The PDK used here is ASAP7 with modified .lib files: the timing, capacitance and power values were changed, while the .lef, .gds and wire RC files are unchanged. All results below are for the modified .lib, and differ from what the original PDK gives.

[config.mk]
export PLATFORM = asap7
export DESIGN_NAME = round_robin_dispatch_flat
export DESIGN_NICKNAME = d
export VERILOG_FILES = /design/src/rtl/round_robin_dispatch_if.sv /design/src/rtl/round_robin_dispatch.sv /design/src/flat_wrapper.sv
export SDC_FILE = /design/constraint.sdc
export NUM_CORES = 1
export LEC_CHECK = 0
export ABC_AREA = 1
export BC_NLDM_LIB_FILES = /design/modified/asap7sc7p5t_AO_RVT_FF_nldm_211120.lib /design/modified/asap7sc7p5t_INVBUF_RVT_FF_nldm_220122.lib /design/modified/asap7sc7p5t_OA_RVT_FF_nldm_211120.lib /design/modified/asap7sc7p5t_SIMPLE_RVT_FF_nldm_211120.lib /design/modified/asap7sc7p5t_SEQ_RVT_FF_nldm_220123.lib
export BUFFER_PORTS_ARGS = -buffer_cell BUFx2_ASAP7_75t_R
export CAP_MARGIN = 20
export CORE_MARGIN = 2.5
export CORE_UTILIZATION = 40
export CORNER = BC
export DETAILED_ROUTE_END_ITERATION = 6
export GPL_TIMING_DRIVEN = 0
export PLACE_DENSITY = 0.67
export SKIP_CTS_REPAIR_TIMING = 1
export SLEW_MARGIN = 20
export SYNTH_ARGS = -nofsm -noshare
export SYNTH_HDL_FRONTEND = slang
export SYNTH_SLANG_ARGS = --single-unit
[constraint.sdc]
# times in ps, capacitances in fF
create_clock -name clk -period 300 [get_ports clk]
set_input_delay 30 -clock clk [delete_from_list [all_inputs] [get_ports clk]]
set_output_delay 30 -clock clk [all_outputs]
set_load 1 [all_outputs]
[src/rtl/round_robin_dispatch_if.sv]
// Stream bundle for the 1-to-REQ_NUM packet dispatcher: one input stream,
// REQ_NUM output streams, per-output enables and a packet-busy flag.
interface round_robin_dispatch_if #(
    parameter int REQ_NUM = 8
);
    logic               valid_in;
    logic               data_in;
    logic               last_in;
    logic               ready_in;
    logic [REQ_NUM-1:0] dst_en;
    logic [REQ_NUM-1:0] valid_out;
    logic [REQ_NUM-1:0] data_out;
    logic [REQ_NUM-1:0] last_out;
    logic [REQ_NUM-1:0] ready_out;
    logic               busy;

    modport master (
        output valid_in, data_in, last_in, dst_en, ready_out,
        input  ready_in, valid_out, data_out, last_out, busy
    );

    modport slave (
        input  valid_in, data_in, last_in, dst_en, ready_out,
        output ready_in, valid_out, data_out, last_out, busy
    );
endinterface

[src/rtl/round_robin_dispatch.sv]
// Packet-level round-robin distributor: whole packets from one stream are
// spread over REQ_NUM outputs in rotating order through one output register.
module round_robin_dispatch #(
    parameter int REQ_NUM = 8
) (
    input  logic                     clk,
    input  logic                     rst_n,
    round_robin_dispatch_if.slave    bus
);
    localparam int IDX_W = $clog2(REQ_NUM);

    logic             in_pkt_reg;
    logic [IDX_W-1:0] cur_dst_reg;
    logic [IDX_W-1:0] ptr_reg;
    logic             obuf_v_reg;
    logic             obuf_d_reg;
    logic             obuf_l_reg;
    logic [IDX_W-1:0] obuf_dst_reg;

    logic [IDX_W:0]   sum_w    [REQ_NUM];
    logic [IDX_W-1:0] cand_idx [REQ_NUM];
    logic [REQ_NUM-1:0] cand_hit;
    logic [IDX_W-1:0] nxt_idx;
    logic             any_en;
    logic             accept;
    logic             drain;

    // Candidate gi is the port gi+1 places after ptr, wrapped; ptr itself is last.
    genvar gi;
    generate
        for (gi = 0; gi < REQ_NUM; gi++) begin : g_cand
            assign sum_w[gi]    = {1'b0, ptr_reg} + (IDX_W+1)'(gi + 1);
            assign cand_idx[gi] = (sum_w[gi] >= (IDX_W+1)'(REQ_NUM))
                                ? IDX_W'(sum_w[gi] - (IDX_W+1)'(REQ_NUM))
                                : sum_w[gi][IDX_W-1:0];
            assign cand_hit[gi] = bus.dst_en[cand_idx[gi]];
        end
    endgenerate

    always_comb begin
        nxt_idx = ptr_reg;
        for (int k = REQ_NUM - 1; k >= 0; k--) begin
            if (cand_hit[k]) nxt_idx = cand_idx[k];
        end
    end

    assign any_en       = |bus.dst_en;
    assign drain        = obuf_v_reg && bus.ready_out[obuf_dst_reg];
    assign bus.ready_in = (in_pkt_reg || any_en) && (!obuf_v_reg || bus.ready_out[obuf_dst_reg]);
    assign accept       = bus.valid_in && bus.ready_in;

    always_ff @(posedge clk or negedge rst_n) begin
        if (!rst_n) begin
            in_pkt_reg   <= 1'b0;
            cur_dst_reg  <= '0;
            ptr_reg      <= IDX_W'(REQ_NUM - 1);
            obuf_v_reg   <= 1'b0;
            obuf_d_reg   <= 1'b0;
            obuf_l_reg   <= 1'b0;
            obuf_dst_reg <= '0;
        end else if (accept) begin
            obuf_v_reg   <= 1'b1;
            obuf_d_reg   <= bus.data_in;
            obuf_l_reg   <= bus.last_in;
            obuf_dst_reg <= in_pkt_reg ? cur_dst_reg : nxt_idx;
            if (!in_pkt_reg) begin
                cur_dst_reg <= nxt_idx;
                ptr_reg     <= nxt_idx;
            end
            // A single-beat packet opens and closes in the same cycle.
            in_pkt_reg <= !bus.last_in;
        end else if (drain) begin
            obuf_v_reg <= 1'b0;
        end
    end

    generate
        for (gi = 0; gi < REQ_NUM; gi++) begin : g_out
            assign bus.valid_out[gi] = obuf_v_reg && (obuf_dst_reg == IDX_W'(gi));
            assign bus.data_out[gi]  = bus.valid_out[gi] && obuf_d_reg;
            assign bus.last_out[gi]  = bus.valid_out[gi] && obuf_l_reg;
        end
    endgenerate

    assign bus.busy = in_pkt_reg;
endmodule

[src/flat_wrapper.sv]
// flat-port wrapper written by rule: the top's interface ports become plain ports
module round_robin_dispatch_flat 
#(
    parameter int REQ_NUM = 8
)
  (clk, rst_n, bus_valid_in, bus_data_in, bus_last_in, bus_dst_en, bus_ready_out, bus_ready_in, bus_valid_out, bus_data_out, bus_last_out, bus_busy);
  round_robin_dispatch_if #(.REQ_NUM(REQ_NUM)) bus_i ();
  input  logic clk;
  input  logic rst_n;
  input wire logic [$bits(bus_i.valid_in)-1:0] bus_valid_in;
  input wire logic [$bits(bus_i.data_in)-1:0] bus_data_in;
  input wire logic [$bits(bus_i.last_in)-1:0] bus_last_in;
  input wire logic [$bits(bus_i.dst_en)-1:0] bus_dst_en;
  input wire logic [$bits(bus_i.ready_out)-1:0] bus_ready_out;
  output wire logic [$bits(bus_i.ready_in)-1:0] bus_ready_in;
  output wire logic [$bits(bus_i.valid_out)-1:0] bus_valid_out;
  output wire logic [$bits(bus_i.data_out)-1:0] bus_data_out;
  output wire logic [$bits(bus_i.last_out)-1:0] bus_last_out;
  output wire logic [$bits(bus_i.busy)-1:0] bus_busy;
  assign bus_i.valid_in = bus_valid_in;
  assign bus_i.data_in = bus_data_in;
  assign bus_i.last_in = bus_last_in;
  assign bus_i.dst_en = bus_dst_en;
  assign bus_i.ready_out = bus_ready_out;
  assign bus_ready_in = bus_i.ready_in;
  assign bus_valid_out = bus_i.valid_out;
  assign bus_data_out = bus_i.data_out;
  assign bus_last_out = bus_i.last_out;
  assign bus_busy = bus_i.busy;
  round_robin_dispatch #(.REQ_NUM(REQ_NUM)) u_core (.clk(clk), .rst_n(rst_n), .bus(bus_i));
endmodule
[asap7_excerpts/config.mk]
# Some lines of asap7/config.mk
# A value set with ?= is a default, which the design's own settings replace.
export DONT_USE_CELLS          = *x1p*_ASAP7* *xp*_ASAP7*
export DONT_USE_CELLS          += SDF* ICG*
export IO_PLACER_H             ?= M4
export IO_PLACER_V             ?= M5
export MIN_ROUTING_LAYER       ?= M2
export MIN_CLK_ROUTING_LAYER   ?= M4
export MAX_ROUTING_LAYER       ?= M7
[asap7_excerpts/tech.lef]
# Some lines of asap7/lef/asap7_tech_1x_201209.lef
LAYER M2
  TYPE ROUTING ;
  DIRECTION HORIZONTAL ;
  WIDTH 0.018 ;
  PITCH 0.045 0.036 ;
END M2
LAYER M3
  TYPE ROUTING ;
  DIRECTION VERTICAL ;
  PITCH 0.036 ;
  WIDTH 0.018 ;
END M3
LAYER M4
  TYPE ROUTING ;
  DIRECTION HORIZONTAL ;
  PITCH 0.048 ;
  WIDTH 0.024 ;
END M4
LAYER M5
  TYPE ROUTING ;
  DIRECTION VERTICAL ;
  PITCH 0.048 ;
  WIDTH 0.024 ;
END M5
LAYER M6
  TYPE ROUTING ;
  DIRECTION HORIZONTAL ;
  PITCH 0.064 ;
  WIDTH 0.032 ;
END M6
LAYER M7
  TYPE ROUTING ;
  DIRECTION VERTICAL ;
  PITCH 0.064 ;
  WIDTH 0.032 ;
  TYPE ROUTING ;
  DIRECTION VERTICAL ;
END M7
# Some lines of asap7/lef/asap7sc7p5t_28_R_1x_220121a.lef
SITE asap7sc7p5t
  CLASS CORE ;
  SIZE 0.054 BY 0.270 ;
END asap7sc7p5t
[asap7_excerpts/setRC.tcl]
# Some lines of asap7/setRC.tcl
# Resistance in kohm and capacitance in fF, per um of wire. Final timing uses extracted values instead.
set_layer_rc -layer M2 -resistance 4.62311E-02 -capacitance 1.84542E-01
set_layer_rc -layer M3 -resistance 3.63251E-02 -capacitance 1.53955E-01
set_layer_rc -layer M4 -resistance 2.03083E-02 -capacitance 1.89434E-01
set_layer_rc -layer M5 -resistance 1.93005E-02 -capacitance 1.71593E-01
set_layer_rc -layer M6 -resistance 1.18619E-02 -capacitance 1.76146E-01
set_layer_rc -layer M7 -resistance 1.25311E-02 -capacitance 1.47030E-01
set_wire_rc -signal -resistance 3.23151E-02 -capacitance 1.73323E-01
set_wire_rc -clock -resistance 5.13971E-02 -capacitance 1.44549E-01
[asap7_excerpts/modified/cells.lib]
/* Modified .lib (not the original ASAP7 values) */
/* Excerpt of the modified library that the flow read. Cells: for some kinds of gate, the type with
   the most instances after synthesis of the first run. Some cells of the worst setup path after
   synthesis of the first run are included. Delay tables are given for some arcs of that path, cut
   to the rows and columns near its slews and loads. Of an arc's conditions, only those that set its
   delay on the path are kept. Further tables are examples, with their first few index points only.
   All files have the units and conditions of the first. Other cells, attributes and tables are
   omitted. */
/* /design/modified/asap7sc7p5t_AO_RVT_FF_nldm_211120.lib (modified) */
library (asap7sc7p5t_AO_RVT_FF_nldm_211120) {
  delay_model : table_lookup;
  capacitive_load_unit (1,ff);
  leakage_power_unit : "1pW";
  time_unit : "1ps";
  voltage_unit : "1V";
  nom_voltage : 0.77;
  lu_table_template (delay_template_7x7_x1) {
    variable_1 : input_net_transition;
    variable_2 : total_output_net_capacitance;
  }
  cell (AOI21x1_ASAP7_75t_R) {
    area : 0.11664;
    leakage_power () {
      value : 56.5548;
    }
    pin (Y) {
      direction : output;
      function : "(!A1 * !B) + (!A2 * !B)";
      timing () {
        related_pin : "A1";
        timing_sense : negative_unate;
        timing_type : combinational;
        cell_rise (delay_template_7x7_x1) {
          index_1 ("5, 10, 20");
          index_2 ("0.36, 0.72, 1.44");
          values ( \
            "10.8023, 12.6779, 16.2515", \
            "12.5041, 14.5892, 18.2247", \
            "14.8324, 17.2333, 21.5196" \
          );
        }
      }
    }
    pin (A1) {
      direction : input;
      capacitance : 0.855455;
    }
    pin (A2) {
      direction : input;
      capacitance : 0.751941;
    }
    pin (B) {
      direction : input;
      capacitance : 0.856718;
    }
  }
}
/* /design/modified/asap7sc7p5t_INVBUF_RVT_FF_nldm_220122.lib (modified) */
library (asap7sc7p5t_INVBUF_RVT_FF_nldm_211120) {
  lu_table_template (delay_template_7x7_x1) {
    variable_1 : input_net_transition;
    variable_2 : total_output_net_capacitance;
  }
  cell (BUFx12f_ASAP7_75t_R) {
    area : 0.26244;
    leakage_power () {
      value : 485.33;
    }
    pin (Y) {
      direction : output;
      function : "A";
      timing () {
        related_pin : "A";
        timing_sense : positive_unate;
        timing_type : combinational;
        cell_fall (delay_template_7x7_x1) {
          index_1 ("40, 80");
          index_2 ("5.76, 11.52");
          values ( \
            "32.2609, 35.076", \
            "41.5974, 44.5743" \
          );
        }
      }
    }
    pin (A) {
      direction : input;
      capacitance : 2.60175;
    }
  }
  cell (INVx1_ASAP7_75t_R) {
    area : 0.04374;
    leakage_power () {
      value : 19.5697;
    }
    pin (Y) {
      direction : output;
      function : "!A";
    }
    pin (A) {
      direction : input;
      capacitance : 0.683716;
    }
  }
  cell (INVx2_ASAP7_75t_R) {
    area : 0.05832;
    pin (Y) {
      direction : output;
      function : "!A";
      timing () {
        related_pin : "A";
        timing_sense : negative_unate;
        timing_type : combinational;
        cell_fall (delay_template_7x7_x1) {
          index_1 ("20, 40, 80");
          index_2 ("1.44, 2.88");
          values ( \
            "7.59007, 10.6333", \
            "9.5253, 13.638", \
            "11.769, 17.2251" \
          );
        }
      }
    }
    pin (A) {
      direction : input;
      capacitance : 1.32045;
    }
  }
}
/* /design/modified/asap7sc7p5t_OA_RVT_FF_nldm_211120.lib (modified) */
library (asap7sc7p5t_OA_RVT_FF_nldm_211120) {
  lu_table_template (delay_template_7x7_x1) {
    variable_1 : input_net_transition;
    variable_2 : total_output_net_capacitance;
  }
  power_lut_template (power_template_7x7_x1) {
    variable_1 : input_transition_time;
    variable_2 : total_output_net_capacitance;
  }
  cell (OAI21x1_ASAP7_75t_R) {
    area : 0.11664;
    leakage_power () {
      value : 65.9337;
    }
    pin (Y) {
      direction : output;
      function : "(!A1 * !A2) + (!B)";
      timing () {
        related_pin : "A2";
        timing_sense : negative_unate;
        timing_type : combinational;
        cell_rise (delay_template_7x7_x1) {
          index_1 ("10, 20, 40");
          index_2 ("0.72, 1.44");
          values ( \
            "9.85257, 11.9857", \
            "11.897, 14.3335", \
            "14.862, 17.8373" \
          );
        }
      }
      internal_power () {
        related_pin : "B";
        when : "(!A1 * A2)";
        rise_power (power_template_7x7_x1) {
          index_1 ("5, 10");
          index_2 ("0.72, 1.44, 2.88");
          values ( \
            "0.260032, 0.26506, 0.272053", \
            "0.254008, 0.257042, 0.263453" \
          );
        }
      }
    }
    pin (A1) {
      direction : input;
      capacitance : 1.1029;
    }
    pin (A2) {
      direction : input;
      capacitance : 0.960239;
    }
    pin (B) {
      direction : input;
      capacitance : 1.22721;
    }
  }
}
/* /design/modified/asap7sc7p5t_SIMPLE_RVT_FF_nldm_211120.lib (modified) */
library (asap7sc7p5t_SIMPLE_RVT_FF_nldm_250407) {
  lu_table_template (delay_template_7x7) {
    variable_1 : input_net_transition;
    variable_2 : total_output_net_capacitance;
  }
  power_lut_template (power_template_7x7) {
    variable_1 : input_transition_time;
    variable_2 : total_output_net_capacitance;
  }
  cell (AND3x1_ASAP7_75t_R) {
    area : 0.08748;
    cell_leakage_power : 49.0065;
    leakage_power () {
      value : 49.0065;
    }
    pin (Y) {
      direction : output;
      function : "(A * B * C)";
      timing () {
        related_pin : "A";
        timing_sense : positive_unate;
        timing_type : combinational;
        cell_rise (delay_template_7x7) {
          index_1 ("5, 10, 20");
          index_2 ("0.72, 1.44, 2.88");
          values ( \
            "22.6085, 26.283, 32.5573", \
            "24.4109, 28.0649, 34.3296", \
            "27.9837, 31.6569, 37.9413" \
          );
        }
      }
    }
    pin (A) {
      direction : input;
      capacitance : 0.646789;
    }
    pin (B) {
      direction : input;
      capacitance : 0.606323;
    }
    pin (C) {
      direction : input;
      capacitance : 0.638963;
    }
  }
  cell (NAND2x1_ASAP7_75t_R) {
    area : 0.08748;
    cell_leakage_power : 77.4042;
    leakage_power () {
      value : 77.4042;
    }
    pin (Y) {
      direction : output;
      function : "(!A) + (!B)";
      timing () {
        related_pin : "A";
        timing_sense : negative_unate;
        timing_type : combinational;
        cell_rise (delay_template_7x7) {
          index_1 ("10, 20, 40");
          index_2 ("0.72, 1.44, 2.88");
          values ( \
            "15.1243, 18.3672, 24.6761", \
            "19.7938, 23.6523, 30.21", \
            "26.5529, 31.5119, 40.0563" \
          );
        }
      }
    }
    pin (A) {
      direction : input;
      capacitance : 0.830815;
    }
    pin (B) {
      direction : input;
      capacitance : 0.832023;
    }
  }
  cell (NOR2x1_ASAP7_75t_R) {
    area : 0.08748;
    cell_leakage_power : 49.084;
    leakage_power () {
      value : 49.084;
    }
    pin (Y) {
      direction : output;
      function : "(!A * !B)";
      internal_power () {
        related_pin : "B";
        rise_power (power_template_7x7) {
          index_1 ("5, 10, 20");
          index_2 ("0.72, 1.44");
          values ( \
            "0.49536, 0.506808", \
            "0.482633, 0.492126", \
            "0.480383, 0.4852" \
          );
        }
      }
    }
    pin (A) {
      direction : input;
      capacitance : 0.926024;
    }
    pin (B) {
      direction : input;
      capacitance : 0.938561;
    }
  }
  cell (NOR2x2_ASAP7_75t_R) {
    area : 0.1458;
    pin (Y) {
      direction : output;
      function : "(!A * !B)";
      timing () {
        related_pin : "B";
        timing_sense : negative_unate;
        timing_type : combinational;
        cell_rise (delay_template_7x7) {
          index_1 ("5, 10, 20, 40");
          index_2 ("1.44, 2.88");
          values ( \
            "6.27286, 8.3116", \
            "7.70476, 9.8669", \
            "9.53525, 12.3992", \
            "11.9916, 15.7042" \
          );
        }
      }
    }
    pin (A) {
      direction : input;
      capacitance : 1.79206;
    }
    pin (B) {
      direction : input;
      capacitance : 1.89259;
    }
  }
  cell (OR2x2_ASAP7_75t_R) {
    area : 0.08748;
    cell_leakage_power : 108.935;
    leakage_power () {
      value : 108.935;
    }
    pin (Y) {
      direction : output;
      function : "(A) + (B)";
      timing () {
        related_pin : "A";
        timing_sense : positive_unate;
        timing_type : combinational;
        cell_rise (delay_template_7x7) {
          index_1 ("5, 10, 20");
          index_2 ("1.44, 2.88");
          values ( \
            "19.283, 22.4627", \
            "21.3899, 24.5614", \
            "25.361, 28.5323" \
          );
        }
      }
    }
    pin (A) {
      direction : input;
      capacitance : 0.390401;
    }
    pin (B) {
      direction : input;
      capacitance : 0.388989;
    }
  }
  cell (TIEHIx1_ASAP7_75t_R) {
    area : 0.04374;
    cell_leakage_power : 0.778361;
    leakage_power () {
      value : 0.778361;
    }
    pin (H) {
      direction : output;
      function : "1";
    }
  }
  cell (XNOR2x1_ASAP7_75t_R) {
    area : 0.17496;
    pin (Y) {
      direction : output;
      function : "(A * B) + (!A * !B)";
      timing () {
        related_pin : "A";
        timing_sense : positive_unate;
        timing_type : combinational;
        when : "B";
        cell_fall (delay_template_7x7) {
          index_1 ("5, 10, 20");
          index_2 ("2.88, 5.76");
          values ( \
            "23.0635, 30.4781", \
            "25.1322, 32.6178", \
            "28.699, 36.2857" \
          );
        }
      }
    }
    pin (A) {
      direction : input;
      capacitance : 1.52991;
    }
    pin (B) {
      direction : input;
      capacitance : 1.54631;
    }
  }
  cell (XOR2x2_ASAP7_75t_R) {
    area : 0.16038;
    cell_leakage_power : 151.411;
    leakage_power () {
      value : 151.411;
    }
    pin (Y) {
      direction : output;
      function : "(A * !B) + (!A * B)";
    }
    pin (A) {
      direction : input;
      capacitance : 0.906202;
    }
    pin (B) {
      direction : input;
      capacitance : 0.984383;
    }
  }
}
/* /design/modified/asap7sc7p5t_SEQ_RVT_FF_nldm_220123.lib (modified) */
library (asap7sc7p5t_SEQ_RVT_FF_nldm_220123) {
  lu_table_template (delay_template_7x7) {
    variable_1 : input_net_transition;
    variable_2 : total_output_net_capacitance;
  }
  power_lut_template (passive_power_template_7x1) {
    variable_1 : input_transition_time;
  }
  cell (DFFASRHQNx1_ASAP7_75t_R) {
    area : 0.37908;
    leakage_power () {
      value : 156.35;
    }
    pin (QN) {
      direction : output;
      function : "IQN";
      timing () {
        related_pin : "CLK";
        timing_sense : non_unate;
        timing_type : rising_edge;
        cell_fall (delay_template_7x7) {
          index_1 ("5, 10");
          index_2 ("5.76, 11.52");
          values ( \
            "82.3293, 105.012", \
            "84.5704, 107.252" \
          );
        }
      }
    }
    pin (CLK) {
      direction : input;
      capacitance : 0.447805;
      internal_power () {
        when : "(!D * !RESETN * !SETN * !QN)";
        rise_power (passive_power_template_7x1) {
          index_1 ("5, 10, 20");
          values ( \
            "0.210735, 0.207686, 0.204732" \
          );
        }
      }
    }
    pin (D) {
      direction : input;
      capacitance : 0.554852;
    }
    pin (RESETN) {
      direction : input;
      capacitance : 0.714589;
    }
    pin (SETN) {
      direction : input;
      capacitance : 1.03637;
    }
    ff (IQN,IQNN) {
      clear : "!SETN";
      clocked_on : "CLK";
      next_state : "!D";
      preset : "!RESETN";
    }
  }
}
Results with the modified .lib:
==> Cells and area after synthesis of the first run, for the excerpt's cell types <==
{ "synth_cells_by_type": {"columns": ["cell_type", "count", "total_area_um2"], "rows": [
  ["NOR2x1", 62, 5.424],
  ["INVx1", 27, 1.181],
  ["OAI21x1", 26, 3.033],
  ["NAND2x1", 20, 1.750],
  ["AND3x1", 19, 1.662],
  ["DFFASRHQNx1", 10, 3.791],
  ["NOR2x2", 9, 1.312],
  ["INVx2", 4, 0.233],
  ["XOR2x2", 3, 0.481],
  ["BUFx12f", 2, 0.525],
  ["OR2x2", 2, 0.175],
  ["XNOR2x1", 1, 0.175],
  ["AOI21x1", 1, 0.117],
  ["TIEHIx1", 1, 0.044],
  ["other types (9)", 28, 3.164],
  ["all cells", 215, 23.066]
]} }

==> Slew, load and delay along the worst setup path after synthesis of the first run <==
Ideal clock, no wire load.
{ "synth_path_start": {"path_type": "register to register", "launch_clock_arrival_ps": 0.0} }
{ "synth_arcs": {"columns": ["cell_type", "arc", "edges", "input_transition_ps", "load_fF", "cell_delay_ps"], "rows": [
  ["DFFASRHQNx1", "CLK->QN", "rise->fall", 0.0, 6.35, 82.4],
  ["BUFx12f", "A->Y", "fall->fall", 63.0, 9.86, 39.7],
  ["XNOR2x1", "A->Y", "fall->fall", 15.8, 3.74, 29.5],
  ["NOR2x1", "B->Y", "fall->rise", 29.6, 1.73, 14.9],
  ["NOR2x2", "A->Y", "rise->fall", 19.4, 2.83, 13.2],
  ["NOR2x2", "B->Y", "fall->rise", 14.5, 2.63, 10.6],
  ["NOR2x2", "A->Y", "rise->fall", 13.7, 2.99, 11.8],
  ["NAND2x1", "A->Y", "fall->rise", 13.6, 0.94, 17.8],
  ["NOR2x1", "B->Y", "rise->fall", 19.8, 1.09, 10.4],
  ["OAI21x1", "A1->Y", "fall->rise", 11.3, 2.28, 15.2],
  ["INVx2", "A->Y", "rise->fall", 22.0, 0.94, 6.7],
  ["NOR2x1", "B->Y", "fall->rise", 7.8, 0.89, 7.5],
  ["NOR2x1", "A->Y", "rise->fall", 9.7, 1.92, 11.7],
  ["OAI21x1", "A2->Y", "fall->rise", 14.7, 0.55, 10.3]
]} }
{ "synth_path_end": {"arrival_time_ps": 281.6, "required_time_ps": 277.6, "setup_slack_ps": -4.0} }

Results with the modified .lib:
==> load_flow_metrics.sql, run 1 <==
INSERT INTO impl_metrics (metric_group, metric, value, unit) VALUES
('run_status', 'outcome', 'complete, but fails checks', ''),
('run_status', 'failed_checks', 'setup timing', ''),
('yosys', 'post_synth_num_cell_types', '23', ''),
('critical_path', 'worst_ep_required_time', '328', 'ps'),
('yosys', 'synth_warnings', '1', ''),
('cts', 'clock_tree_root', 'BUFx2_ASAP7_75t_R', ''),
('critical_path', 'timing.critical_path.max_delay_family', 'flip-flops', ''),
('timing', 'final_critical_path_setup_slack', '-22.4', 'ps'),
('timing', 'slew_headroom', '0.807', ''),
('cts', 'tritoncts_clock_tree', 'built', ''),
('critical_path', 'end_kind', 'register', ''),
('drt', 'routed_wire_length', '532', 'um'),
('yosys', 'ys_seq_elements', '10', ''),
('timing', 'fin_tns_setup', '-123', 'ps'),
('timing', 'rsz0062_at_grt', 'true', ''),
('cts', 'clk_path_buf_depth', '2', ''),
('die', 'die_area', '159', 'um2'),
('die', 'placeableCoreArea', '54.7', 'um2'),
('global_route', 'gr-total-overflow', '0', ''),
('layout', 'fillCellCount', '331', ''),
('timing', 'achievable-frequency', '3100', 'MHz'),
('place', 'io_buffer_count', '46', ''),
('drt', 'drc_violation_count_after_routing', '0', ''),
('critical_path', 'timing.critical_path.from_type', 'register', ''),
('critical_path', 'cpMostUsedCell', 'NOR2x1_ASAP7_75t_R', ''),
('die', 'floorplan.io_pins', '47', ''),
('place', 'post-place-ws', '-16.3', 'ps'),
('layout', 'num-nets-final', '303', ''),
('die', 'row_count', '27', ''),
('yosys', 'synth.cell_area', '23.1', 'um2'),
('cts', 'worst_setup_hold_path_clk_slew', '22', 'ps'),
('timing', 'fin_worst_hold_slack', '7.13', 'ps'),
('global_route', 'grt_pass1_wl', '824', 'um'),
('cts', 'clock_tree.htree_level_count', '1', ''),
('yosys', 'yosysSeqAreaShare', '0.164', ''),
('timing', 'final_critical_period', '322', 'ps'),
('global_route', 'via_count_of_the_first_global_routing_pass', '1686', ''),
('die', 'die-height', '12.6', 'um'),
('critical_path', 'timing.critical_path.arrival', '350', 'ps'),
('layout', 'syn2layout_area_growth', '28.7', '%'),
('drt', 'm3WireLength', '276', 'um'),
('layout', 'stdcell_area', '29.7', 'um2'),
('drt', 'routedLengthm2', '181', 'um'),
('critical_path', 'crit_fanout', '10', ''),
('layout', 'area.sequential', '3.79', 'um2'),
('layout', 'multi_input_comb_area', '17.0', 'um2'),
('yosys', 'ys_async_sr_fraction', '1.00', ''),
('timing', 'max_slew.worst_pin.slew', '61.6', 'ps'),
('critical_path', 'critical-path-slowest-cell', 'DFFASRHQNx1_ASAP7_75t_R', ''),
('timing', 'drv_slew', '0', ''),
('global_route', 'gr-usage-all-layers', '0.0394', ''),
('drt', 'antenna_left', '0', ''),
('place', 'gpl.final_weighted_congestion', '0.518', ''),
('critical_path', 'cp_num_buf_inv', '3', ''),
('cts', 'clock_latency', '46', 'ps'),
('worst_hold_path', 'min-delay-path-class', 'primary input to register', ''),
('critical_path', 'cp_slowest_stage_delay', '87', 'ps'),
('run', 'maxCapViolCount', '0', ''),
('global_route', 'grt_start_max_net_pins', '11', ''),
('drt', 'dr_pass1_iterations', '3', ''),
('timing', 'post-route-period-util', '1.07', ''),
('yosys', 'post_synth.cell_area_avg', '0.107', 'um2'),
('yosys', 'synthFlopType', 'DFFASRHQNx1_ASAP7_75t_R', ''),
('critical_path', 'timing.setup.critical_path_class', 'register to register', ''),
('layout', 'share_of_layout_cells_above_drive_strength_1', '0.370', ''),
('cts', 'cts_made_buffers', '3', ''),
('timing', 'setup_viol_count_final', '7', ''),
('drt', 'detailroute.wirelength.m4', '40', 'um'),
('yosys', 'netlist_instances', '215', ''),
('drt', 'dr.first_iter.drc_count', '30', ''),
('die', 'die_x', '12.6', 'um'),
('critical_path', 'critical_path.cell_chain', 'BUFx12 > XNOR2x1 > NOR2x1 > NOR2x2 > NOR2x1 > NOR2x1 > INVx2 > NOR2x1 > OAI21x1 > OAI21x1 > INVx2 > NOR2x1 > NOR2x1 > OAI21x1', ''),
('drt', 'vias', '1876', ''),
('die', 'initial_utilization', '0.422', ''),
('cts', 'clock-sinks', '10', ''),
('drt', 'drt-vias-per-instance', '5.60', ''),
('timing', 'final.setup_skew', '2.78', 'ps'),
('drt', 'wire_per_inst', '1.59', 'um'),
('timing', 'final_hold_viol_count', '0', ''),
('place', 'placedInstanceArea', '28.4', 'um2'),
('place', 'place.detailed.hpwl', '456', 'um'),
('layout', 'num_antenna_cells', '0', '');
==> cell families after synthesis <==
kind of cell,count (synthesis),synth area share
AO/OA/AOI/OAI,35,0.177
XOR/XNOR,4,0.0284
buffers and inverters,38,0.106
flip-flops,10,0.164
other,1,0.00190
AND/OR/NAND/NOR,127,0.522
==> Yosys cell counts, types with 2 or more instances <==
| cell type | count | area (um2) |
|---|---|---|
| OR2x2_ASAP7_75t_R | 2 | 0.175 |
| NAND2x1_ASAP7_75t_R | 20 | 1.75 |
| NOR2x2_ASAP7_75t_R | 9 | 1.31 |
| AND3x1_ASAP7_75t_R | 19 | 1.66 |
| INVx2_ASAP7_75t_R | 4 | 0.233 |
| NOR3x1_ASAP7_75t_R | 5 | 0.802 |
| OAI21x1_ASAP7_75t_R | 26 | 3.03 |
| DFFASRHQNx1_ASAP7_75t_R | 10 | 3.79 |
| AND2x2_ASAP7_75t_R | 7 | 0.612 |
| BUFx12f_ASAP7_75t_R | 2 | 0.525 |
| AND4x1_ASAP7_75t_R | 3 | 0.306 |
| OA21x2_ASAP7_75t_R | 7 | 0.714 |
| NOR2x1_ASAP7_75t_R | 62 | 5.42 |
| INVx1_ASAP7_75t_R | 27 | 1.18 |
| BUFx2_ASAP7_75t_R | 2 | 0.146 |
| XOR2x2_ASAP7_75t_R | 3 | 0.481 |
==> metrics by stage <==
stage,util,instances
after floorplan,-,224
after global placement,0.519,324
after detailed placement,0.519,324
after CTS,0.527,328
after global routing,0.542,335
final,0.542,335
==> routing by layer <==
layer | track usage | part of all wire
M2 | 0.0763 | 0.34
M3 | 0.0840 | 0.52
M4 | 0.0177 | 0.075
M5 | 0.0118 | 0.062
M6 | 0 | 0
M7 | 0 | 0
==> tightest hold or removal path, cell delays in order <==
cell	delay [ps]
BUFx2_ASAP7_75t_R	16
BUFx2_ASAP7_75t_R	21
OAI21x1_ASAP7_75t_R	7
==> cell usage in the layout (no fill, tap or decap) <==
| master | synthesis | layout |
|---|---|---|
| INVx1_ASAP7_75t_R | 27 | 24 |
| OA21x2_ASAP7_75t_R | 7 | 7 |
| OR2x2_ASAP7_75t_R | 2 | 2 |
| NAND2x2_ASAP7_75t_R | 0 | 1 |
| OAI21x1_ASAP7_75t_R | 26 | 26 |
| BUFx2_ASAP7_75t_R | 2 | 56 |
| AND4x1_ASAP7_75t_R | 3 | 3 |
| INVx8_ASAP7_75t_R | 1 | 1 |
| NOR3x1_ASAP7_75t_R | 5 | 5 |
| AOI21x1_ASAP7_75t_R | 1 | 1 |
| XOR2x2_ASAP7_75t_R | 3 | 3 |
| NOR2x2_ASAP7_75t_R | 9 | 12 |
| BUFx8_ASAP7_75t_R | 0 | 1 |
| XNOR2x1_ASAP7_75t_R | 1 | 1 |
| BUFx3_ASAP7_75t_R | 0 | 2 |
| DFFASRHQNx1_ASAP7_75t_R | 10 | 10 |
| AND2x2_ASAP7_75t_R | 7 | 7 |
| BUFx12_ASAP7_75t_R | 0 | 1 |
| INVx3_ASAP7_75t_R | 1 | 1 |
| AND3x1_ASAP7_75t_R | 19 | 19 |
| NOR2x1_ASAP7_75t_R | 62 | 59 |
| NAND2x1_ASAP7_75t_R | 20 | 19 |
| BUFx12f_ASAP7_75t_R | 2 | 2 |
| OA31x2_ASAP7_75t_R | 1 | 1 |
| INVx2_ASAP7_75t_R | 4 | 7 |
| TIEHIx1_ASAP7_75t_R | 1 | 10 |
==> layout make-up <==
cell class / count / share of cell area
buffer: 5 / 0.0305
clock buffer: 4 / 0.0133
inverter: 33 / 0.0565
multi-input combinational: 166 / 0.573
sequential: 10 / 0.128
tap: 54 / 0.0530
tie: 10 / 0.0147
timing repair buffer: 53 / 0.131
==> path summary, 6_finish.rpt <==
path | startpoint | end | slack (ps) | cells past startpoint
worst max-delay path | u_core.ptr_reg[0] | u_core.ptr_reg[1] | -22 | 14
worst min-delay path | bus_last_in | u_core.bus.busy | 7 | 3
worst max register to register | u_core.ptr_reg[0] | u_core.ptr_reg[1] | -22 | 14
worst min register to register | u_core.obuf_l_reg | u_core.obuf_l_reg | 70 | 2
max in group asynchronous | rst_n | u_core.cur_dst_reg[1] | 235 | 4
min in group asynchronous | rst_n | u_core.ptr_reg[0] | 13 | 3
Power of run 1 is not shown: default switching activity piles up to over one toggle a cycle in this logic, so the estimate is an artifact.
==> run 2: changes to the inputs <==
--- a/config.mk
+++ b/config.mk
@@ -5,7 +5,6 @@
 export SDC_FILE = /design/constraint.sdc
 export NUM_CORES = 1
 export LEC_CHECK = 0
-export ABC_AREA = 1
 export BC_NLDM_LIB_FILES = /design/modified/asap7sc7p5t_AO_RVT_FF_nldm_211120.lib /design/modified/asap7sc7p5t_INVBUF_RVT_FF_nldm_220122.lib /design/modified/asap7sc7p5t_OA_RVT_FF_nldm_211120.lib /design/modified/asap7sc7p5t_SIMPLE_RVT_FF_nldm_211120.lib /design/modified/asap7sc7p5t_SEQ_RVT_FF_nldm_220123.lib
 export BUFFER_PORTS_ARGS = -buffer_cell BUFx2_ASAP7_75t_R
 export CAP_MARGIN = 20
@@ -14,7 +13,6 @@
 export CORNER = BC
 export DETAILED_ROUTE_END_ITERATION = 6
 export GPL_TIMING_DRIVEN = 0
-export PLACE_DENSITY = 0.67
 export SKIP_CTS_REPAIR_TIMING = 1
 export SLEW_MARGIN = 20
 export SYNTH_ARGS = -nofsm -noshare
==> constraint.sdc (replaced) <==
# times in ps, capacitances in fF
create_clock -name clk -period 340 [get_ports clk]
set_input_delay 34 -clock clk [delete_from_list [all_inputs] [get_ports clk]]
set_output_delay 34 -clock clk [all_outputs]
set_load 1 [all_outputs]
Results with the modified .lib:
==> load_flow_metrics.sql, run 2 <==
INSERT INTO impl_metrics (metric_group, metric, value, unit) VALUES
('place', 'gpl.final_weighted_congestion', '0.551', ''),
('critical_path', 'r2r-start', 'u_core.ptr_reg[1]', ''),
('timing', 'max_slew.worst_pin.slew', '63.5', 'ps'),
('global_route', 'grt_pass1_wl', '925', 'um'),
('die', 'initial_utilization', '0.424', ''),
('drt', 'drt-vias-per-instance', '6.37', ''),
('yosys', 'synth.cell_area', '23.5', 'um2'),
('cts', 'clk_path_buf_depth', '2', ''),
('power_and_ir_drop', 'post-layout-total-power', '758', 'uW'),
('drt', 'wire_per_inst', '1.87', 'um'),
('place', 'placedInstanceArea', '28.9', 'um2'),
('power_and_ir_drop', 'vdd_drop_max', '0.00422', 'V'),
('global_route', 'grt_busiest_layer', 'M2', ''),
('critical_path', 'r2r_cells', '8', ''),
('power_and_ir_drop', 'total_leakage_power', '18.8', 'nW'),
('cts', 'worst_setup_hold_path_clk_slew', '23', 'ps'),
('place', 'place.detailed.hpwl', '535', 'um'),
('cts', 'clock_latency', '46', 'ps'),
('run_status', 'failed_checks', 'setup timing', ''),
('die', 'row_count', '27', ''),
('timing', 'rsz0062_at_grt', 'true', ''),
('timing', 'drv_slew', '0', ''),
('critical_path', 'worst_ep_required_time', '369', 'ps'),
('critical_path', 'timing.setup.critical_path_class', 'register to register', ''),
('timing', 'final.setup_skew', '3.04', 'ps'),
('timing', 'achievable-frequency', '2790', 'MHz'),
('timing', 'slew_headroom', '0.802', ''),
('die', 'floorplan.io_pins', '47', ''),
('global_route', 'grt_start_max_net_pins', '11', ''),
('yosys', 'ys_seq_elements', '10', ''),
('drt', 'dr.first_iter.drc_count', '31', ''),
('timing', 'final_hold_viol_count', '0', ''),
('critical_path', 'timing.critical_path.arrival', '388', 'ps'),
('yosys', 'synth_warnings', '1', ''),
('global_route', 'via_count_of_the_first_global_routing_pass', '1815', ''),
('global_route', 'grt.m2_usage', '0.0941', ''),
('drt', 'antenna_left', '0', ''),
('drt', 'drc_violation_count_after_routing', '0', ''),
('drt', 'dr_pass1_iterations', '2', ''),
('timing', 'post-route-period-util', '1.05', ''),
('place', 'post-place-cells', '313', ''),
('global_route', 'gr-usage-m3', '0.0861', ''),
('cts', 'clock-sinks', '10', ''),
('critical_path', 'crit_fanout', '8', ''),
('drt', 'vias', '2161', ''),
('die', 'die_area', '161', 'um2'),
('run', 'maxCapViolCount', '0', ''),
('critical_path', 'reg2reg_slack', '-19', 'ps'),
('layout', 'mostFrequentLayoutCells', 'BUFx2_ASAP7_75t_R, INVx1_ASAP7_75t_R, BUFx3_ASAP7_75t_R, OA211x2_ASAP7_75t_R, NAND2x1_ASAP7_75t_R', ''),
('global_route', 'use_m4', '0.0154', ''),
('timing', 'fin_tns_setup', '-55.4', 'ps'),
('layout', 'stdcell_area', '31.7', 'um2'),
('critical_path', 'worst_r2r_end', 'u_core.ptr_reg[0]', ''),
('yosys', 'post_synth.cell_area_avg', '0.115', 'um2'),
('layout', 'num-nets-final', '307', ''),
('power_and_ir_drop', 'power_per_cell_area', '23900', 'nW/um2'),
('global_route', 'gr-usage-all-layers', '0.0438', ''),
('cts', 'clock_tree.htree_level_count', '1', ''),
('global_route', 'gr-total-overflow', '0', ''),
('cts', 'clock_tree_root', 'BUFx2_ASAP7_75t_R', ''),
('cts', 'tritoncts_clock_tree', 'built', ''),
('yosys', 'synthFlopType', 'DFFASRHQNx1_ASAP7_75t_R', ''),
('yosys', 'yosys-top-cells-area', 'DFFASRHQNx1_ASAP7_75t_R, OA211x2_ASAP7_75t_R, NAND2x1_ASAP7_75t_R, AND2x2_ASAP7_75t_R, NOR2x1_ASAP7_75t_R', ''),
('worst_hold_path', 'min-delay-path-class', 'primary input to async pin', ''),
('yosys', 'synth_largest_type_area_fraction', '0.161', ''),
('yosys', 'yosysMostFrequentCell', 'INVx1_ASAP7_75t_R', ''),
('layout', 'stdcell_count', '339', ''),
('yosys', 'netlist_instances', '204', ''),
('timing', 'fin_worst_hold_slack', '2.15', 'ps'),
('run_status', 'outcome', 'complete, but fails checks', ''),
('critical_path', 'timing.critical_path.from_type', 'register', ''),
('layout', 'syn2layout_area_growth', '34.9', '%'),
('yosys', 'synth_top_area_cell', 'DFFASRHQNx1_ASAP7_75t_R', ''),
('yosys', 'post_synth_num_cell_types', '38', ''),
('timing', 'final_critical_path_setup_slack', '-18.7', 'ps'),
('yosys', 'ys_async_sr_fraction', '1.00', ''),
('yosys', 'yosysSeqAreaShare', '0.161', ''),
('layout', 'num_antenna_cells', '0', ''),
('layout', 'most_common_cell_after_layout_fill_and_taps_aside', 'BUFx2_ASAP7_75t_R', ''),
('yosys', 'synthTopCellsByCount', 'INVx1_ASAP7_75t_R, NAND2x1_ASAP7_75t_R, OA211x2_ASAP7_75t_R', ''),
('die', 'die-height', '12.7', 'um'),
('place', 'io_buffer_count', '46', ''),
('die', 'placeableCoreArea', '55.5', 'um2'),
('cts', 'cts_made_buffers', '3', ''),
('critical_path', 'end_kind', 'register', ''),
('die', 'die_x', '12.7', 'um'),
('timing', 'final_critical_period', '359', 'ps'),
('drt', 'routed_wire_length', '633', 'um'),
('timing', 'setup_viol_count_final', '4', ''),
('layout', 'share_of_layout_cells_above_drive_strength_1', '0.537', '');
## run 2: through the flow
stage	utilization	setup slack (ps)
6_report	0.572	-18.7
5_1_grt	0.572	-26.8
4_1_cts	0.528	-29.2
3_5_place_dp	0.521	-25.6
3_3_place_gp	0.521	-26.5
2_1_floorplan	-	-3.37
## run 2: cell families (layout without fill, tap and decap cells)
logic type,after synthesis,after routing,synth area share
AOI/OAI and AO/OA,51,51,0.268
xor gates and xnor gates,8,8,0.0558
buffers and inverters,32,104,0.0880
DFF,10,10,0.161
other,1,10,0.00186
and+or+nand+nor,102,102,0.425
## run 2: layout make-up
cell class / instances / area (um2)
fill: 367 / 23.8
tap: 54 / 1.57
timing repair inverter: 1 / 0.0437
tie: 10 / 0.437
clock buffer: 4 / 0.394
multi-input combinational: 161 / 17.8
buffer: 8 / 1.28
inverter: 24 / 1.14
sequential: 10 / 3.79
timing repair buffer: 67 / 5.28
## run 2: routing by layer
metal,share of wire,wire length (um)
M2,0.39,245
M3,0.48,304
M4,0.084,53
M5,0.047,30
M6,0,0
M7,0,0
## run 2: worst max path at each step
stage | start | endpoint | slack [ps] | cells past startpoint
floorplan | u_core.ptr_reg[1] | u_core.ptr_reg[0] | -3 | 8
global placement | u_core.ptr_reg[1] | u_core.ptr_reg[0] | -27 | 8
detailed placement | u_core.ptr_reg[1] | u_core.ptr_reg[0] | -26 | 8
CTS | u_core.ptr_reg[1] | u_core.ptr_reg[0] | -29 | 8
global route | u_core.ptr_reg[1] | u_core.ptr_reg[0] | -27 | 8
finish | u_core.ptr_reg[1] | u_core.ptr_reg[0] | -19 | 8
## run 2: worst max-delay path, cell delays in order (launching register included)
cell and delay, ps:
DFFASRHQNx1_ASAP7_75t_R 86, BUFx6f_ASAP7_75t_R 39, BUFx12f_ASAP7_75t_R 25, OA211x2_ASAP7_75t_R 28, OR3x4_ASAP7_75t_R 49, NAND2x2_ASAP7_75t_R 14, AO211x2_ASAP7_75t_R 39, AO21x1_ASAP7_75t_R 35
XNOR2x1_ASAP7_75t_R 24
## run 2: power by group
part / internal [mW] / switching, mW / total [mW]
sequential: 0.0488 / 0.0269 / 0.0757
clock: 0.0132 / 0.0154 / 0.0286
combinational: 0.307 / 0.347 / 0.653
total: 0.369 / 0.389 / 0.758
Note: power is estimated with default switching activity, not from simulation.
==> run 3: changes to the inputs <==
--- a/config.mk
+++ b/config.mk
@@ -14,7 +14,7 @@
 export DETAILED_ROUTE_END_ITERATION = 6
 export GPL_TIMING_DRIVEN = 0
 export SKIP_CTS_REPAIR_TIMING = 1
-export SLEW_MARGIN = 20
+export SLEW_MARGIN = 25
 export SYNTH_ARGS = -nofsm -noshare
 export SYNTH_HDL_FRONTEND = slang
 export SYNTH_SLANG_ARGS = --single-unit
==> constraint.sdc (replaced) <==
# times in ps, capacitances in fF
create_clock -name clk -period 335 [get_ports clk]
set_input_delay 33.5 -clock clk [delete_from_list [all_inputs] [get_ports clk]]
set_output_delay 33.5 -clock clk [all_outputs]
set_load 1 [all_outputs]
Results with the modified .lib:
==> load_flow_metrics.sql, run 3 (synthesis gave the netlist of run 2 again) <==
INSERT INTO impl_metrics (metric_group, metric, value, unit) VALUES
('critical_path', 'timing.critical_path.from_type', 'register', ''),
('global_route', 'gr-total-overflow', '0', ''),
('layout', 'num_antenna_cells', '0', ''),
('critical_path', 'worst_r2r_end', 'u_core.ptr_reg[1]', ''),
('global_route', 'gr-usage-all-layers', '0.0447', ''),
('cts', 'clock_tree_root', 'BUFx2_ASAP7_75t_R', ''),
('timing', 'setup_viol_count_final', '5', ''),
('power_and_ir_drop', 'internal_power', '362', 'uW'),
('place', 'gpl.final_weighted_congestion', '0.546', ''),
('critical_path', 'reg2reg_slack', '-25', 'ps'),
('die', 'row_count', '27', ''),
('drt', 'vias', '2137', ''),
('critical_path', 'end_kind', 'register', ''),
('critical_path', 'r2r_cells', '8', ''),
('critical_path', 'worst_ep_required_time', '364', 'ps'),
('timing', 'final_critical_period', '360', 'ps'),
('layout', 'num-nets-final', '300', ''),
('timing', 'drv_slew', '0', ''),
('die', 'initial_utilization', '0.424', ''),
('place', 'io_buffer_count', '46', ''),
('global_route', 'use_m4', '0.0151', ''),
('cts', 'cts_made_buffers', '3', ''),
('timing', 'final_critical_path_setup_slack', '-24.9', 'ps'),
('drt', 'dr_pass1_iterations', '2', ''),
('power_and_ir_drop', 'vdd_drop_max', '0.00387', 'V'),
('power_and_ir_drop', 'share_clk_of_total_power', '0.038', ''),
('drt', 'dr.first_iter.drc_count', '56', ''),
('critical_path', 'r2r-start', 'u_core.ptr_reg[1]', ''),
('global_route', 'gr-usage-m3', '0.0850', ''),
('layout', 'fillCellCount', '353', ''),
('run_status', 'outcome', 'complete, but fails checks', ''),
('drt', 'drt-vias-per-instance', '6.44', ''),
('timing', 'max_slew.worst_pin.slew', '63.6', 'ps'),
('place', 'placedInstanceArea', '29.0', 'um2'),
('timing', 'slew_headroom', '0.801', ''),
('global_route', 'via_count_of_the_first_global_routing_pass', '1869', ''),
('cts', 'worst_setup_hold_path_clk_slew', '22', 'ps'),
('global_route', 'grt_start_max_net_pins', '11', ''),
('cts', 'clock_tree.htree_level_count', '1', ''),
('critical_path', 'timing.setup.critical_path_class', 'register to register', ''),
('critical_path', 'critical-path-slowest-cell', 'DFFASRHQNx1_ASAP7_75t_R', ''),
('run_status', 'failed_checks', 'setup timing', ''),
('timing', 'final.setup_skew', '2.54', 'ps'),
('drt', 'wire_per_inst', '1.91', 'um'),
('timing', 'achievable-frequency', '2780', 'MHz'),
('critical_path', 'critical_path.cell_chain', 'BUFx3 > OR2x2 > XNOR2x2 > OR3x4 > AOI21x1 > AO211x2 > AO31x2 > XNOR2x1', ''),
('cts', 'tritoncts_clock_tree', 'built', ''),
('layout', 'syn2layout_area_growth', '31.8', '%'),
('power_and_ir_drop', 'post-layout-total-power', '751', 'uW'),
('drt', 'routed_wire_length', '634', 'um'),
('layout', 'stdcell_area', '31.0', 'um2'),
('die', 'die_area', '161', 'um2'),
('cts', 'clock_latency', '46', 'ps'),
('power_and_ir_drop', 'power_switching_share', '0.519', ''),
('die', 'die-height', '12.7', 'um'),
('cts', 'clock-sinks', '10', ''),
('place', 'post-place-ws', '-28.2', 'ps'),
('die', 'floorplan.io_pins', '47', ''),
('layout', 'multi_input_comb_area', '17.8', 'um2'),
('critical_path', 'cp_slowest_stage_delay', '82', 'ps'),
('critical_path', 'timing.critical_path.to', 'u_core.ptr_reg[1]', ''),
('die', 'placeableCoreArea', '55.5', 'um2'),
('layout', 'most_common_cell_after_layout_fill_and_taps_aside', 'BUFx2_ASAP7_75t_R', ''),
('global_route', 'grt_pass1_wl', '949', 'um'),
('layout', 'mostFrequentLayoutCells', 'BUFx2_ASAP7_75t_R, INVx1_ASAP7_75t_R, OA211x2_ASAP7_75t_R, AND2x2_ASAP7_75t_R, NAND2x1_ASAP7_75t_R', ''),
('drt', 'antenna_left', '0', ''),
('timing', 'final_hold_viol_count', '0', ''),
('layout', 'area.sequential', '3.79', 'um2'),
('die', 'die_x', '12.7', 'um'),
('critical_path', 'timing.critical_path.arrival', '389', 'ps'),
('power_and_ir_drop', 'total_leakage_power', '18.2', 'nW'),
('cts', 'clk_path_buf_depth', '2', ''),
('power_and_ir_drop', 'reg_power_frac', '0.100', ''),
('power_and_ir_drop', 'switching_power', '390', 'uW'),
('power_and_ir_drop', 'power_per_cell_area', '24200', 'nW/um2'),
('global_route', 'grt_busiest_layer', 'M2', ''),
('place', 'place.detailed.hpwl', '526', 'um'),
('layout', 'share_of_layout_cells_above_drive_strength_1', '0.529', ''),
('drt', 'drc_violation_count_after_routing', '0', ''),
('timing', 'post-route-period-util', '1.07', ''),
('run', 'maxCapViolCount', '0', ''),
('power_and_ir_drop', 'share_comb_of_total_power', '0.862', ''),
('critical_path', 'crit_start', 'u_core.ptr_reg[1]', ''),
('timing', 'rsz0062_at_grt', 'true', ''),
('critical_path', 'crit_fanout', '5', ''),
('global_route', 'grt.m2_usage', '0.0982', ''),
('worst_hold_path', 'min-delay-path-class', 'primary input to async pin', '');
-- run 3: cell types whose count changed in the layout (fill, tap and decap cells not counted), sizes merged --
cell / delta
BUF: -7
-- run 3: through the flow --
step	instances	setup TNS [ps]	hold WS, ps	util
floorplan	213	-12.4	-4.16	-
global placement	313	-115	34.7	0.522
detailed placement	313	-107	34.4	0.522
CTS	317	-154	-16.6	0.529
global route	332	-133	-0.399	0.559
finish	332	-73.7	2.12	0.559
-- run 3: how the worst min path moves through the flow --
stage,start,endpoint
after floorplan,rst_n,u_core.ptr_reg[0]
after global placement,rst_n,u_core.obuf_d_reg
after detailed placement,rst_n,u_core.obuf_d_reg
after CTS,rst_n,u_core.cur_dst_reg[2]
after global routing,rst_n,u_core.obuf_d_reg
final,rst_n,u_core.cur_dst_reg[2]
-- run 3: routing by layer --
metal / vias to the layer above / wire length (um)
M7: - / 0
M6: 0 / 0
M5: 0 / 34
M4: 34 / 52
M3: 120 / 295
M2: 1134 / 252
M1: 849 / -
-- run 3: critical path, delay by kind of cell (launching register included) --
| family | cells | cell delay (ps) |
|---|---|---|
| compound gates | 3 | 94 |
| simple gates | 2 | 72 |
| flops | 1 | 82 |
| xor+xnor | 2 | 60 |
| buf+inv | 1 | 34 |
-- run 3: area by class of cell --
type                    instances  area share
repair inverters                1     0.00141
well taps                      54      0.0508
flip-flops and latches         10       0.122
clock buffers                   4      0.0127
plain buffers                   8      0.0386
multi-input cells             161       0.574
repair buffers                 60       0.150
inverters                      24      0.0362
tie cells                      10      0.0141
-- run 3: power by group through the flow --
stage	Clock (mW)	Sequential [mW]	Combinational, mW
2_1_floorplan	0	0.0754	0.517
3_3_place_gp	0	0.0795	0.597
3_5_place_dp	0	0.0800	0.598
4_1_cts	0.0292	0.0791	0.600
5_1_grt	0.0311	0.0766	0.684
6_report	0.0288	0.0752	0.647
